### src/rtl/ctrl_pipe_if.sv
// Shared ALU op type plus the fetch->decode->execute control bundle interface.
// No logic here: pure signal grouping, so no latency of its own.
// Backpressure is carried by instr_ready; the execute side cannot stall the bundle.
package ctrl_pipe_pkg;
    // ALU operation mnemonics driven on ALU_OP
    typedef enum logic [3:0] {
        NOP    = 4'd0,
        ADD    = 4'd1,
        SUB    = 4'd2,
        ORR    = 4'd3,
        AND    = 4'd4,
        XOR    = 4'd5,
        LSH    = 4'd6,
        INC    = 4'd7,
        DEC    = 4'd8,
        CLR    = 4'd9,
        RXOR_7 = 4'd10,
        RXOR_8 = 4'd11
    } op_mne;
endpackage

interface ctrl_pipe_if #(
    parameter int W = 8
);
    import ctrl_pipe_pkg::*;

    // fetch side
    logic         instr_valid;
    logic         instr_ready;
    logic [8:0]   Instruction;
    logic         flush;

    // execute side
    logic         ctrl_valid;
    op_mne        ALU_OP;
    logic [W-1:0] Imm;
    logic         ImmSelA;
    logic [3:0]   RaddrA;
    logic [3:0]   RaddrB;
    logic [3:0]   Waddr;
    logic         RegWrite;
    logic [1:0]   RegSrc;
    logic         BranchEZ;
    logic         BranchNZ;
    logic         BranchAlways;
    logic         read_mem;
    logic         write_mem;
    logic         Done;

    // driven by fetch/execute environment
    modport master (
        output instr_valid, Instruction, flush,
        input  instr_ready, ctrl_valid, ALU_OP, Imm, ImmSelA, RaddrA, RaddrB, Waddr,
               RegWrite, RegSrc, BranchEZ, BranchNZ, BranchAlways, read_mem, write_mem, Done
    );

    // the decoder
    modport slave (
        input  instr_valid, Instruction, flush,
        output instr_ready, ctrl_valid, ALU_OP, Imm, ImmSelA, RaddrA, RaddrB, Waddr,
               RegWrite, RegSrc, BranchEZ, BranchNZ, BranchAlways, read_mem, write_mem, Done
    );
endinterface

### src/rtl/ctrl_pipe.sv
// Registered, stall-aware instruction decoder producing the execute-stage control bundle.
// Latency: 1 cycle from acceptance (instr_valid & instr_ready) to ctrl_valid.
// Backpressure: instr_ready drops during load wait, halt and flush; ctrl_valid is never held back.
module ctrl_pipe
    import ctrl_pipe_pkg::*;
#(
    parameter int W        = 8,
    parameter int T        = 10,
    parameter int MEM_LAT  = 2,
    parameter int LINK_REG = 14
) (
    input  logic        Clk,
    input  logic        Reset,
    ctrl_pipe_if.slave  cp
);

    // Reject illegal parameterisations at elaboration time
    if (W < 8 || T < 1 || MEM_LAT < 1 || LINK_REG < 0 || LINK_REG > 15) begin : g_bad_param
        $error("ctrl_pipe: illegal parameter set");
    end

    // Opcode field I[7:4] when I[8]=0. Paired opcodes are split by I[3] (0 = first name).
    localparam logic [3:0] OPC_PUT     = 4'h0;
    localparam logic [3:0] OPC_GET     = 4'h1;
    localparam logic [3:0] OPC_LDW_STW = 4'h2;
    localparam logic [3:0] OPC_NXT_CLB = 4'h3;
    localparam logic [3:0] OPC_ADD     = 4'h4;
    localparam logic [3:0] OPC_SUB     = 4'h5;
    localparam logic [3:0] OPC_ORR     = 4'h6;
    localparam logic [3:0] OPC_AND     = 4'h7;
    localparam logic [3:0] OPC_LSH_PTY = 4'h8;
    localparam logic [3:0] OPC_XOR     = 4'h9;
    localparam logic [3:0] OPC_CHK     = 4'hA;
    localparam logic [3:0] OPC_DNE     = 4'hB;
    localparam logic [3:0] OPC_JNZ_JEZ = 4'hE;
    localparam logic [3:0] OPC_JMP_JAL = 4'hF;

    localparam logic [1:0] ST_RUN       = 2'd0;
    localparam logic [1:0] ST_LOAD_WAIT = 2'd1;
    localparam logic [1:0] ST_HALT      = 2'd2;

    localparam int CW = (MEM_LAT > 1) ? $clog2(MEM_LAT) : 1;

    typedef struct packed {
        op_mne        alu_op;
        logic [W-1:0] imm;
        logic         imm_sel_a;
        logic [3:0]   raddr_a;
        logic [3:0]   raddr_b;
        logic [3:0]   waddr;
        logic         reg_write;
        logic [1:0]   reg_src;
        logic         br_ez;
        logic         br_nz;
        logic         br_al;
        logic         rd_mem;
        logic         wr_mem;
    } bundle_t;

    logic [1:0]    state;
    logic [CW-1:0] cnt;
    logic          vld_q;
    logic          done_q;
    bundle_t       bnd_q;
    bundle_t       dec;
    logic          dec_ldw;
    logic          dec_dne;
    logic          accept;

    logic [8:0] ins;
    logic [3:0] opc;
    logic       sub;
    logic [3:0] s_reg;
    logic [3:0] g_reg;

    assign ins   = cp.Instruction;
    assign opc   = ins[7:4];
    assign sub   = ins[3];
    assign s_reg = {1'b1, ins[2:0]};
    assign g_reg = {1'b0, ins[2:0]};

    // Only RUN takes instructions, and a flush kills whatever is presented alongside it
    assign cp.instr_ready = (state == ST_RUN) && !cp.flush;
    assign accept         = cp.instr_valid && cp.instr_ready;

    // Combinational decode of the presented instruction into a candidate bundle
    always_comb begin
        dec           = '0;
        dec.alu_op    = NOP;
        dec.reg_write = 1'b1;
        dec_ldw       = 1'b0;
        dec_dne       = 1'b0;
        if (ins[8]) begin
            dec.imm       = W'(ins[7:0]);
            dec.imm_sel_a = 1'b1;
        end else begin
            case (opc)
                OPC_PUT: dec.waddr   = ins[3:0];
                OPC_GET: dec.raddr_a = ins[3:0];
                OPC_LDW_STW: begin
                    dec.raddr_a = s_reg;
                    if (!sub) begin
                        dec.reg_src = 2'd1;
                        dec.rd_mem  = 1'b1;
                        dec_ldw     = 1'b1;
                    end else begin
                        dec.reg_write = 1'b0;
                        dec.wr_mem    = 1'b1;
                    end
                end
                OPC_NXT_CLB: begin
                    if (!sub) begin
                        dec.raddr_a = s_reg;
                        dec.waddr   = s_reg;
                        if (s_reg <= 4'd10)      dec.alu_op = INC;
                        else if (s_reg <= 4'd13) dec.alu_op = DEC;
                        else                     dec.alu_op = NOP;
                    end else begin
                        dec.raddr_a = g_reg;
                        dec.waddr   = g_reg;
                        dec.alu_op  = CLR;
                    end
                end
                OPC_ADD: begin dec.alu_op = ADD; dec.raddr_b = ins[3:0]; end
                OPC_SUB: begin dec.alu_op = SUB; dec.raddr_b = ins[3:0]; end
                OPC_ORR: begin dec.alu_op = ORR; dec.raddr_b = ins[3:0]; end
                OPC_AND: begin dec.alu_op = AND; dec.raddr_b = ins[3:0]; end
                OPC_XOR: begin dec.alu_op = XOR; dec.raddr_b = ins[3:0]; end
                OPC_LSH_PTY: begin
                    if (!sub) begin
                        dec.alu_op    = LSH;
                        dec.imm       = W'(ins[2:0]);
                        dec.imm_sel_a = 1'b1;
                    end else begin
                        dec.alu_op  = RXOR_7;
                        dec.raddr_a = g_reg;
                    end
                end
                OPC_CHK: begin dec.alu_op = RXOR_8; dec.raddr_a = ins[3:0]; end
                OPC_DNE: begin dec.reg_write = 1'b0; dec_dne = 1'b1; end
                OPC_JNZ_JEZ: begin
                    dec.reg_write = 1'b0;
                    dec.raddr_a   = g_reg;
                    dec.br_nz     = !sub;
                    dec.br_ez     = sub;
                end
                OPC_JMP_JAL: begin
                    dec.raddr_a = g_reg;
                    dec.br_al   = 1'b1;
                    if (sub) begin
                        dec.waddr   = 4'(LINK_REG);
                        dec.reg_src = 2'd2;
                    end else begin
                        dec.reg_write = 1'b0;
                    end
                end
                default: dec.reg_write = 1'b0;   // undefined opcodes
            endcase
        end
    end

    // Control FSM, load-wait counter and the registered bundle
    always_ff @(posedge Clk or posedge Reset) begin
        if (Reset) begin
            state  <= ST_RUN;
            cnt    <= '0;
            vld_q  <= 1'b0;
            done_q <= 1'b0;
            bnd_q  <= '0;
        end else begin
            case (state)
                ST_HALT: vld_q <= 1'b0;
                ST_LOAD_WAIT: begin
                    vld_q <= 1'b0;
                    if (cp.flush || cnt == CW'(1)) begin
                        state <= ST_RUN;
                        cnt   <= '0;
                    end else begin
                        cnt <= cnt - CW'(1);
                    end
                end
                default: begin
                    if (accept && dec_dne) begin
                        // DNE carries no execute-stage work; it only halts
                        state  <= ST_HALT;
                        done_q <= 1'b1;
                        vld_q  <= 1'b0;
                    end else if (accept) begin
                        bnd_q <= dec;
                        vld_q <= 1'b1;
                        if (dec_ldw && MEM_LAT > 1) begin
                            state <= ST_LOAD_WAIT;
                            cnt   <= CW'(MEM_LAT - 1);
                        end
                    end else begin
                        vld_q <= 1'b0;
                    end
                end
            endcase
        end
    end

    assign cp.ctrl_valid   = vld_q;
    assign cp.Done         = done_q;
    assign cp.ALU_OP       = bnd_q.alu_op;
    assign cp.Imm          = bnd_q.imm;
    assign cp.ImmSelA      = bnd_q.imm_sel_a;
    assign cp.RaddrA       = bnd_q.raddr_a;
    assign cp.RaddrB       = bnd_q.raddr_b;
    assign cp.Waddr        = bnd_q.waddr;
    assign cp.RegSrc       = bnd_q.reg_src;
    // Side-effecting strobes only ever fire alongside a live bundle
    assign cp.RegWrite     = bnd_q.reg_write & vld_q;
    assign cp.read_mem     = bnd_q.rd_mem    & vld_q;
    assign cp.write_mem    = bnd_q.wr_mem    & vld_q;
    assign cp.BranchEZ     = bnd_q.br_ez     & vld_q;
    assign cp.BranchNZ     = bnd_q.br_nz     & vld_q;
    assign cp.BranchAlways = bnd_q.br_al     & vld_q;

endmodule

### src/flat_wrapper.sv
// flat-port wrapper written by rule: the top's interface ports become plain ports
module ctrl_pipe_flat import ctrl_pipe_pkg::*;
#(
    parameter int W        = 8,
    parameter int T        = 10,
    parameter int MEM_LAT  = 2,
    parameter int LINK_REG = 14
)
  (Clk, Reset, cp_instr_valid, cp_Instruction, cp_flush, cp_instr_ready, cp_ctrl_valid, cp_ALU_OP, cp_Imm, cp_ImmSelA, cp_RaddrA, cp_RaddrB, cp_Waddr, cp_RegWrite, cp_RegSrc, cp_BranchEZ, cp_BranchNZ, cp_BranchAlways, cp_read_mem, cp_write_mem, cp_Done);
  ctrl_pipe_if #(.W(W)) cp_i ();
  input  logic Clk;
  input  logic Reset;
  input wire logic [$bits(cp_i.instr_valid)-1:0] cp_instr_valid;
  input wire logic [$bits(cp_i.Instruction)-1:0] cp_Instruction;
  input wire logic [$bits(cp_i.flush)-1:0] cp_flush;
  output wire logic [$bits(cp_i.instr_ready)-1:0] cp_instr_ready;
  output wire logic [$bits(cp_i.ctrl_valid)-1:0] cp_ctrl_valid;
  output wire logic [$bits(cp_i.ALU_OP)-1:0] cp_ALU_OP;
  output wire logic [$bits(cp_i.Imm)-1:0] cp_Imm;
  output wire logic [$bits(cp_i.ImmSelA)-1:0] cp_ImmSelA;
  output wire logic [$bits(cp_i.RaddrA)-1:0] cp_RaddrA;
  output wire logic [$bits(cp_i.RaddrB)-1:0] cp_RaddrB;
  output wire logic [$bits(cp_i.Waddr)-1:0] cp_Waddr;
  output wire logic [$bits(cp_i.RegWrite)-1:0] cp_RegWrite;
  output wire logic [$bits(cp_i.RegSrc)-1:0] cp_RegSrc;
  output wire logic [$bits(cp_i.BranchEZ)-1:0] cp_BranchEZ;
  output wire logic [$bits(cp_i.BranchNZ)-1:0] cp_BranchNZ;
  output wire logic [$bits(cp_i.BranchAlways)-1:0] cp_BranchAlways;
  output wire logic [$bits(cp_i.read_mem)-1:0] cp_read_mem;
  output wire logic [$bits(cp_i.write_mem)-1:0] cp_write_mem;
  output wire logic [$bits(cp_i.Done)-1:0] cp_Done;
  assign cp_i.instr_valid = cp_instr_valid;
  assign cp_i.Instruction = cp_Instruction;
  assign cp_i.flush = cp_flush;
  assign cp_instr_ready = cp_i.instr_ready;
  assign cp_ctrl_valid = cp_i.ctrl_valid;
  assign cp_ALU_OP = cp_i.ALU_OP;
  assign cp_Imm = cp_i.Imm;
  assign cp_ImmSelA = cp_i.ImmSelA;
  assign cp_RaddrA = cp_i.RaddrA;
  assign cp_RaddrB = cp_i.RaddrB;
  assign cp_Waddr = cp_i.Waddr;
  assign cp_RegWrite = cp_i.RegWrite;
  assign cp_RegSrc = cp_i.RegSrc;
  assign cp_BranchEZ = cp_i.BranchEZ;
  assign cp_BranchNZ = cp_i.BranchNZ;
  assign cp_BranchAlways = cp_i.BranchAlways;
  assign cp_read_mem = cp_i.read_mem;
  assign cp_write_mem = cp_i.write_mem;
  assign cp_Done = cp_i.Done;
  ctrl_pipe #(.W(W), .T(T), .MEM_LAT(MEM_LAT), .LINK_REG(LINK_REG)) u_core (.Clk(Clk), .Reset(Reset), .cp(cp_i));
endmodule
### config.mk
export PLATFORM = asap7
export DESIGN_NAME = ctrl_pipe_flat
export DESIGN_NICKNAME = d
export VERILOG_FILES = /design/src/rtl/ctrl_pipe_if.sv /design/src/rtl/ctrl_pipe.sv /design/src/flat_wrapper.sv
export SDC_FILE = /design/constraint.sdc
export NUM_CORES = 1
export LEC_CHECK = 0
export BUFFER_PORTS_ARGS = -buffer_cell BUFx4_ASAP7_75t_R
export CAP_MARGIN = 10
export CORE_AREA = 1 1 12.1 12.3
export CORNER = TC
export DETAILED_ROUTE_END_ITERATION = 6
export DIE_AREA = 0 0 13.1 13.3
export PLACE_DENSITY_LB_ADDON = 0.3
export SETUP_SLACK_MARGIN = 30.0
export SLEW_MARGIN = 20
export SYNTH_ARGS = -nofsm -noshare
export SYNTH_HDL_FRONTEND = slang
export SYNTH_SLANG_ARGS = --single-unit
### constraint.sdc
# times in ps, capacitances in fF
create_clock -name Clk -period 220 [get_ports Clk]
set_clock_uncertainty 5 [all_clocks]
set_input_delay 11 -clock Clk [delete_from_list [all_inputs] [get_ports Clk]]
set_output_delay 11 -clock Clk [all_outputs]
set_load 10 [all_outputs]
* Word level (Yosys, flattened, before mapping)
Index checks and enable logic that the tools add are counted.
** Word-level totals
- Latch bits :: 0
- Logic and storage cells :: 109
- Memory bits (writable) :: 0
- Bits of input ports :: 13
- Output and inout port bits :: 36
- Bits in read-only memories :: 0
- Memories kept :: 0
- Bits in registers :: 38
** Operators by class
- Eq/ne operators :: 17
- Order comparisons :: 2
- Bitwise operators :: 9
- Reduce and logical (&&, ||, !) cells :: 21
- Add/sub/neg operators :: 1
- Divide/modulo/power cells :: 0
- Mux-type cells :: 42
- Shift operators :: 0
- Multipliers :: 0
** Operators with widths (count)
- 2-to-1 mux 4 bit :: 9
- case mux 4 bit (8 select lines) :: 1
- == test 4 bit (second input constant) :: 6
- 2-to-1 mux 20 bit :: 1
- case mux 4 bit (5 select lines) :: 1
- 2-to-1 mux 9 bit :: 2
- == test 4 x 3 -> 1 bit (second input constant) :: 4
- 2-to-1 mux 1 bit :: 15
- 2-to-1 mux 2 bit :: 7
- case mux 4 bit (3 select lines) :: 1
- OR reduction 10 bit :: 1
- == test 4 x 2 -> 1 bit (second input constant) :: 2
- <= comparator 4 bit (second input constant) :: 2
- case mux 2 bit (2 select lines) :: 2
- AND reduction 4 bit :: 2
- bitwise AND 1 bit :: 6
- nonzero test 3 bit :: 2
- OR reduction 2 bit :: 3
- OR reduction 5 bit :: 1
- == test 4 x 1 -> 1 bit (second input constant) :: 1
- logical NOT 4 bit :: 1
- nonzero test 2 bit :: 2
- logical AND 1 bit :: 3
- 2-to-1 mux 3 bit :: 1
- other kinds (13) :: 16

* Depth between registers and ports, before layout
Gate-level depths: netlist of the first run.
- Word-level depth :: 7
- Gate-level depth with buffers :: 7
- Gate-level depth less buffers :: 6

* Worst setup path before layout of the first run
No wires, ideal clock.
- Path kind :: reg2reg
- Start :: register u_core.state[1]
- End :: register u_core.bnd_q, in the netlist u_core.cp.ALU_OP[0]
- Stages on the path, launching flop included :: 6
- Required time :: 193.3 ps
- Arrival time :: 231.8 ps
- Library setup time :: 21.7 ps
- Path buffers :: 2
- Path slack :: -38.6 ps
- Path through :: DFFASRHQNx1 AND4x1 BUFx2 AND3x1 BUFx2 AO32x1
** On the way
- Longest elaborated chain between the ends :: 6
** Ends and longest elaborated chain
- start: declaration :: line ctrl_pipe.sv:60 : logic [1:0] state;
- start signal: assignment :: line ctrl_pipe.sv:165 : state <= ST_RUN;
- start signal: assignment :: line ctrl_pipe.sv:176 : state <= ST_RUN;
- start signal: assignment :: line ctrl_pipe.sv:185 : state <= ST_HALT;
- logical NOT 2 bit :: line ctrl_pipe.sv:83 : assign cp.instr_ready = (state == ST_RUN) && !cp.flush;
- logical AND 1 bit :: line ctrl_pipe.sv:83
- logical AND 1 bit :: line ctrl_pipe.sv:84 : assign accept = cp.instr_valid && cp.instr_ready;
- logical AND 1 bit :: line ctrl_pipe.sv:183 : if (accept && dec_dne) begin
- inverter 1 bit (no source line)
- AND reduction 3 bit (no source line) (*)
- end signal: assignment :: line ctrl_pipe.sv:169 : bnd_q <= '0;
- end signal: assignment :: line ctrl_pipe.sv:189 : bnd_q <= dec;
- end: declaration :: line ctrl_pipe.sv:64 : bundle_t bnd_q;
Mark *: on every way between the ends. The rest lies on a longest branch, timed or not.
A chain may end at the register's enable or synchronous reset.

* Worst setup path after layout of the first run
- Start :: register u_core.state[1]
- End :: register u_core.bnd_q, in the netlist u_core.cp.RaddrB[1]
The elaborated chain is that of the path after synthesis.

==> results.json, run 1 <==
{
  "finalCritPeriodShare_pct": 101,
  "crit_fanout": 15,
  "leakage_nw": 37.0,
  "yosysUniqueCellTypes": 30,
  "route.m4.wl_um": 52,
  "worstHoldPathCells": 3,
  "cp.depth": 4,
  "yosys.area_share.simple_pct": 13.0,
  "grt_start_max_net_pins": 38,
  "vdd_drop_max_v": 0.00309,
  "cp.arrival_ps": 268,
  "area_delta_synth_final_pct": 37.8,
  "synth_comb_area_leader": "compound AO/OA/AOI/OAI gates",
  "hpwl_um": 510,
  "drtIter0Drc": 68,
  "drv_cap": 0,
  "synth_fa_ha_area_share_pct": 0,
  "die_w_um": 13.1,
  "critical_path_required_ps": 266,
  "grt_pass1_vias": 2191,
  "portBuffers": 48,
  "min_path_type": "in -> reg",
  "crit_buf_inv": 1,
  "ys_ff_latch": 37,
  "max_stage_delay_ps": 61,
  "status": "complete, but fails checks",
  "nFillCells": 626,
  "grtUsageTotal_pct": 4.99,
  "gp_congestion": 0.557,
  "crit_path_start_kind": "flop",
  "max_freq_mhz": 4500,
  "wl_m2_um": 277,
  "rr_startpoint": "u_core.state[1]$_DFFE_PP0P_",
  "setup_violations": 12,
  "max_slew.worst_pin.slew_ps": 118,
  "drt-total-wl_um": 680,
  "holdCritStartpoint": "cp_Instruction[1]",
  "drc": 0,
  "synthCells": 227,
  "hold_path_end": "u_core.cp.Imm[1]$_DFFE_PP0P_",
  "ys_seq_area_share_pct": 46.7,
  "crit_path_top_delay_cell": "DFFASRHQNx1",
  "design.core.area_um2": 123,
  "violations": "negative setup slack",
  "finalHoldViolations": 0,
  "io_pins": 49,
  "vias": 2344,
  "slew_viol_final": 0,
  "crit_type": "reg -> reg",
  "rr_endpoint": "u_core.cp.RaddrB[1]$_DFFE_PP0P_",
  "grt_setup_unrepaired": "true",
  "fin_nets": 333,
  "initial_core_util_pct": 24.5,
  "wl_per_cell_um": 1.69,
  "synth_area_per_cell_um2": 0.132,
  "p_per_area_nw_per_um2": 7080,
  "clk_latency_ps": 55,
  "synth_compound_area_share_pct": 22.9,
  "synth_xor_area_share_pct": 0.534,
  "die_h_um": 13.3,
  "drtPass1Iterations": 4,
  "ant_nets": 0,
  "numCtsBuffers": 5,
  "reg2reg_depth": 4,
  "fin_util_pct": 33.7,
  "cts.sinks": 37,
  "drive_gt1_share_pct": 38.8,
  "grt-ovfl-total": 0,
  "cts_tree": "built",
  "fin_crit_ps": 222,
  "relSlewSlack_pct": 63.2,
  "yosysWarnings": 1,
  "clockRootBuffer": "BUFx4",
  "wl_m3_um": 326,
  "rrSetupSlack_ps": -2,
  "crit_path_cell_trace": "AND4x2, OAI21x1, BUFx3, AO32x1",
  "crit_family": "compound AO/OA/AOI/OAI gates",
  "place_area_um2": 38.0,
  "ctsLongestPathBuffers": 2,
  "diodes": 0,
  "netlist_area_um2": 30.0,
  "worstSetupEndpointType": "flop",
  "postLayoutCellArea_um2": 41.3,
  "clkSlewWorstSetupHoldPaths_ps": 21,
  "grt_pass1_wl_um": 1100,
  "vias_per_cell": 5.83,
  "num_rows": 41,
  "cts.htree.levels": 2,
  "dieArea_um2": 174,
  "setup_ws_ps": -2.47
}
cell usage after synthesis, drive strengths merged:
| cell type | number | area, um2 |
|---|---|---|
| AND4 | 5 | 0.510 |
| XNOR2 | 1 | 0.160 |
| OR3 | 5 | 0.437 |
| AND3 | 6 | 0.525 |
| NOR2 | 10 | 0.875 |
| INV | 46 | 2.07 |
| AOI22 | 1 | 0.146 |
| AO32 | 16 | 1.87 |
| OA211 | 3 | 0.350 |
| DFFASRHQN | 37 | 14.0 |
| BUF | 39 | 2.92 |
| TIEHI | 1 | 0.0437 |
| AO21 | 15 | 1.33 |
| AOI21 | 4 | 0.467 |
| OR2 | 1 | 0.0875 |
| OR4 | 1 | 0.102 |
| OR5 | 1 | 0.117 |
| NAND2 | 7 | 0.671 |
| OAI21 | 5 | 0.583 |
| AO221 | 1 | 0.146 |
| AND5 | 2 | 0.233 |
| OA21 | 4 | 0.408 |
| AND2 | 4 | 0.350 |
| AO22 | 11 | 1.44 |
| OAI22 | 1 | 0.146 |
worst register-to-register path, delay by kind of cell (launching register included):
family	cells	stage delay [ps]
AOI/OAI and AO/OA	2	68
buffers and inverters	1	39
DFF	1	61
and+or+nand+nor	1	46
what timing repair did:
action / in CTS / in global routing
pin swaps: 4 / 6
endpoints found under the hold margin: 45 / 1
hold buffers: 12 / 1
setup buffers: 5 / 2
setup endpoints to repair: 47 / 51
gates resized for setup: 27 / 10
cell families (layout without fill, tap and decap cells):
family	count (synthesis)	count (layout)
other	1	37
AO/OA/AOI/OAI	61	61
AND/OR/NAND/NOR	42	42
flip-flops	37	37
XOR/XNOR	1	1
buffers and inverters	85	142
cell type report:
type | count | area, um2 | area share, %
Timing Repair Buffer | 89 | 9.08 | 22.0
Multi-Input combinational cell | 104 | 11.3 | 27.4
Tie cell | 37 | 1.62 | 3.91
Inverter | 46 | 2.14 | 5.18
Sequential cell | 37 | 14.0 | 33.9
Tap cell | 82 | 2.39 | 5.78
Clock buffer | 7 | 0.758 | 1.83
how the worst max path moves through the flow:
stage                                 from                         endpoint  slack, ps
6_report       u_core.state[1]$_DFFE_PP0P_  u_core.cp.RaddrB[1]$_DFFE_PP0P_         -2
5_1_grt        u_core.state[0]$_DFFE_PP0P_  u_core.cp.RaddrB[3]$_DFFE_PP0P_         -9
4_1_cts        u_core.state[0]$_DFFE_PP0P_  u_core.cp.RaddrB[1]$_DFFE_PP0P_         -1
3_5_place_dp   u_core.state[1]$_DFFE_PP0P_  u_core.cp.RaddrA[2]$_DFFE_PP0P_         -5
3_3_place_gp   u_core.state[0]$_DFFE_PP0P_  u_core.cp.RaddrA[2]$_DFFE_PP0P_       -0.7
2_1_floorplan  u_core.state[1]$_DFFE_PP0P_  u_core.cp.RaddrB[3]$_DFFE_PP0P_        -22
cell usage in the layout (no fill, tap or decap), types with 5 or more instances in the layout:
cell	n
BUFx6f	15
BUFx2	14
BUFx4	39
OAI21x1	5
TIEHIx1	37
DFFASRHQNx1	37
BUFx3	23
AO32x1	16
AO21x1	14
NAND2x1	6
AO22x1	11
INVx1	41
NOR2x2	6
OR3x1	5
AND3x1	5
state kept, by name, indices dropped and copies added, names as in the netlist, 2 cells and up:
name	count
u_core.cp.Imm	8
u_core.bnd_q	5
u_core.cp.ALU_OP	4
u_core.cp.RaddrA	4
u_core.cp.RaddrB	4
u_core.cp.Waddr	4
u_core.cp.RegSrc	2
u_core.state	2
layer usage:
| metal | GRT usage [%] | share of wire [%] | up-vias |
|---|---|---|---|
| M7 | 0 | 0 | - |
| M6 | 0 | 0 | 0 |
| M5 | 1.59 | 3.4 | 0 |
| M4 | 2.08 | 7.6 | 35 |
| M3 | 9.55 | 48 | 125 |
| M2 | 11.4 | 41 | 1299 |
| M1 | - | - | 885 |
where the power goes:
| part | internal, mW | total [mW] | switching, mW |
|---|---|---|---|
| registers | 0.116 | 0.116 | 0 |
| clock network | 0.0608 | 0.123 | 0.0627 |
| logic | 0.0225 | 0.0530 | 0.0305 |
through the flow:
stage / setup slack, ps / std cells / hold WS, ps / setup TNS (ps) / power (mW)
CTS: -1.41 / 399 / 0.656 / -9.18 / 0.295
detailed placement: -4.89 / 375 / 43.5 / -71.1 / 0.169
global placement: -0.675 / 375 / 43.8 / -3.99 / 0.169
finish: -2.47 / 402 / 1.20 / -15.4 / 0.293
floorplan: -21.9 / 263 / 12.7 / -494 / 0.153
global route: -8.58 / 402 / 0.00683 / -149 / 0.307
(Power assumes the default switching activity.)
==> run 2: changes to the inputs <==
--- a/config.mk
+++ b/config.mk
@@ -7,12 +7,14 @@
 export LEC_CHECK = 0
 export BUFFER_PORTS_ARGS = -buffer_cell BUFx4_ASAP7_75t_R
 export CAP_MARGIN = 10
+export CELL_PAD_IN_SITES_DETAIL_PLACEMENT = 0
+export CELL_PAD_IN_SITES_GLOBAL_PLACEMENT = 2
 export CORE_AREA = 1 1 12.1 12.3
 export CORNER = TC
 export DETAILED_ROUTE_END_ITERATION = 6
 export DIE_AREA = 0 0 13.1 13.3
 export PLACE_DENSITY_LB_ADDON = 0.3
-export SETUP_SLACK_MARGIN = 30.0
+export SETUP_SLACK_MARGIN = 15.0
 export SLEW_MARGIN = 20
 export SYNTH_ARGS = -nofsm -noshare
 export SYNTH_HDL_FRONTEND = slang
==> results.json, run 2 (synthesis results as in run 1) <==
{
  "dieArea_um2": 174,
  "placed_cells": 376,
  "rrSetupSlack_ps": -0.6,
  "relSlewSlack_pct": 63.7,
  "max_slew.worst_pin.slew_ps": 116,
  "cts.sinks": 37,
  "leakage_nw": 37.2,
  "layout_common_cells": "BUFx4 (45), INVx1 (42), DFFASRHQNx1 (37), TIEHIx1 (37), BUFx3 (19)",
  "fin_util_pct": 33.9,
  "num_rows": 41,
  "crit_start": "u_core.state[1]$_DFFE_PP0P_",
  "vias": 2276,
  "finalHoldViolations": 0,
  "area_delta_synth_final_pct": 38.3,
  "crit_type": "reg -> reg",
  "cp.arrival_ps": 254,
  "worstSetupEndpointType": "flop",
  "route.m4.wl_um": 44,
  "wl_per_cell_um": 1.74,
  "grt-ovfl-total": 0,
  "max_freq_mhz": 4530,
  "whs_ps": 2.53,
  "crit_fanout": 4,
  "die_w_um": 13.1,
  "rr_endpoint": "u_core.cp.Done$_DFFE_PP0P_",
  "layout.cells.non_filler": 401,
  "min_path_type": "in -> reg",
  "diodes": 0,
  "tns_ps": -0.573,
  "drtPass1Iterations": 3,
  "wl_m2_um": 292,
  "reg2reg_depth": 6,
  "gp_congestion": 0.538,
  "io_pins": 49,
  "slew_viol_final": 0,
  "ctsLongestPathBuffers": 2,
  "portBuffers": 48,
  "postLayoutCellArea_um2": 41.5,
  "setup_violations": 1,
  "drv_cap": 0,
  "drtIter0Drc": 32,
  "rr_startpoint": "u_core.state[1]$_DFFE_PP0P_",
  "layout_commonest_cell": "BUFx4",
  "grtUsageTotal_pct": 5.07,
  "drt-total-wl_um": 696,
  "fin_nets": 331,
  "place_area_um2": 38.2,
  "drc": 0,
  "finalCritPeriodShare_pct": 100,
  "critical_path_required_ps": 253,
  "holdCritStartpoint": "cp_Instruction[1]",
  "initial_core_util_pct": 24.5,
  "drive_gt1_share_pct": 38.2,
  "ant_nets": 0,
  "violations": "negative setup slack",
  "vias_per_cell": 5.68,
  "grt_start_max_net_pins": 38,
  "grt_pass1_wl_um": 1110,
  "clockRootBuffer": "BUFx4",
  "fin_crit_ps": 221,
  "grt_setup_unrepaired": "true",
  "status": "complete, but fails checks",
  "largest_reg_flops": 8,
  "cts.htree.levels": 2,
  "numCtsBuffers": 5,
  "pre_cts_slack_ps": -5.85,
  "nFillCells": 612,
  "p_per_area_nw_per_um2": 7880,
  "setup_ws_ps": -0.573,
  "hpwl_um": 515,
  "clkSlewWorstSetupHoldPaths_ps": 22,
  "vdd_drop_max_v": 0.00324,
  "clk_latency_ps": 55,
  "design.core.area_um2": 123,
  "crit_path_end": "u_core.cp.Done$_DFFE_PP0P_",
  "wl_m3_um": 332,
  "crit_path_start_kind": "flop",
  "grt_pass1_vias": 2184,
  "power.total_mw": 0.327,
  "die_h_um": 13.3,
  "cts_tree": "built"
}
==> run 2: changes by cell type in the layout (fill, tap and decap cells not counted), sizes merged <==
| cell | delta |
|---|---|
| BUF | -1 |
==> run 2: repair_timing <==
item | 4_1_cts | 5_1_grt
resized for setup | 15 | 15
hold endpoints to repair | 57 | 0
setup buffers | 5 | 1
endpoints found under the setup margin | 44 | 43
hold buffers | 12 | 0
pin swaps | 6 | 3
==> run 2: area by class of cell <==
type / count / area, um2 / share of cell area, %
clock buffer: 8 / 1.06 / 2.57
inverter: 46 / 2.11 / 5.09
multi-input combinational: 104 / 11.3 / 27.3
sequential: 37 / 14.0 / 33.8
tap: 82 / 2.39 / 5.76
tie: 37 / 1.62 / 3.90
timing repair buffer: 87 / 8.95 / 21.6
==> run 2: worst min path at each step <==
stage / end / slack, ps / cells after the start
after floorplan: u_core.cp.Imm[0]$_DFFE_PP0P_ / 13 / 1
after global placement: u_core.cp.Imm[0]$_DFFE_PP0P_ / 43 / 2
after detailed placement: u_core.cp.Imm[0]$_DFFE_PP0P_ / 44 / 2
after CTS: u_core.cp.RaddrB[1]$_DFFE_PP0P_ / 1 / 3
after global routing: u_core.cp.RaddrB[1]$_DFFE_PP0P_ / 1 / 3
final: u_core.cp.RaddrB[1]$_DFFE_PP0P_ / 3 / 3
==> run 2: power by group <==
part,leakage (nW),internal (mW),switching (mW)
sequential,5.58,0.116,0
combinational,30.2,0.0229,0.0307
clock,1.38,0.0902,0.0669
==> run 2: metal layers <==
metal  vias to the layer above  share of wire (%)  global-route usage, %
M5                           0                3.6                   1.75
M7                           -                  0                      0
M3                          98                 48                   9.62
M4                          34                6.3                   1.68
M6                           0                  0                      0
M1                         882                  -                      -
M2                        1262                 42                   11.9
==> run 2: critical path, cell delays in order, from the launching register on <==
cell and delay, ps:
DFFASRHQNx1 61, AND4x2 45, BUFx3 22, BUFx6f 16
INVx3 6, OR3x1 34, NAND2x1 13
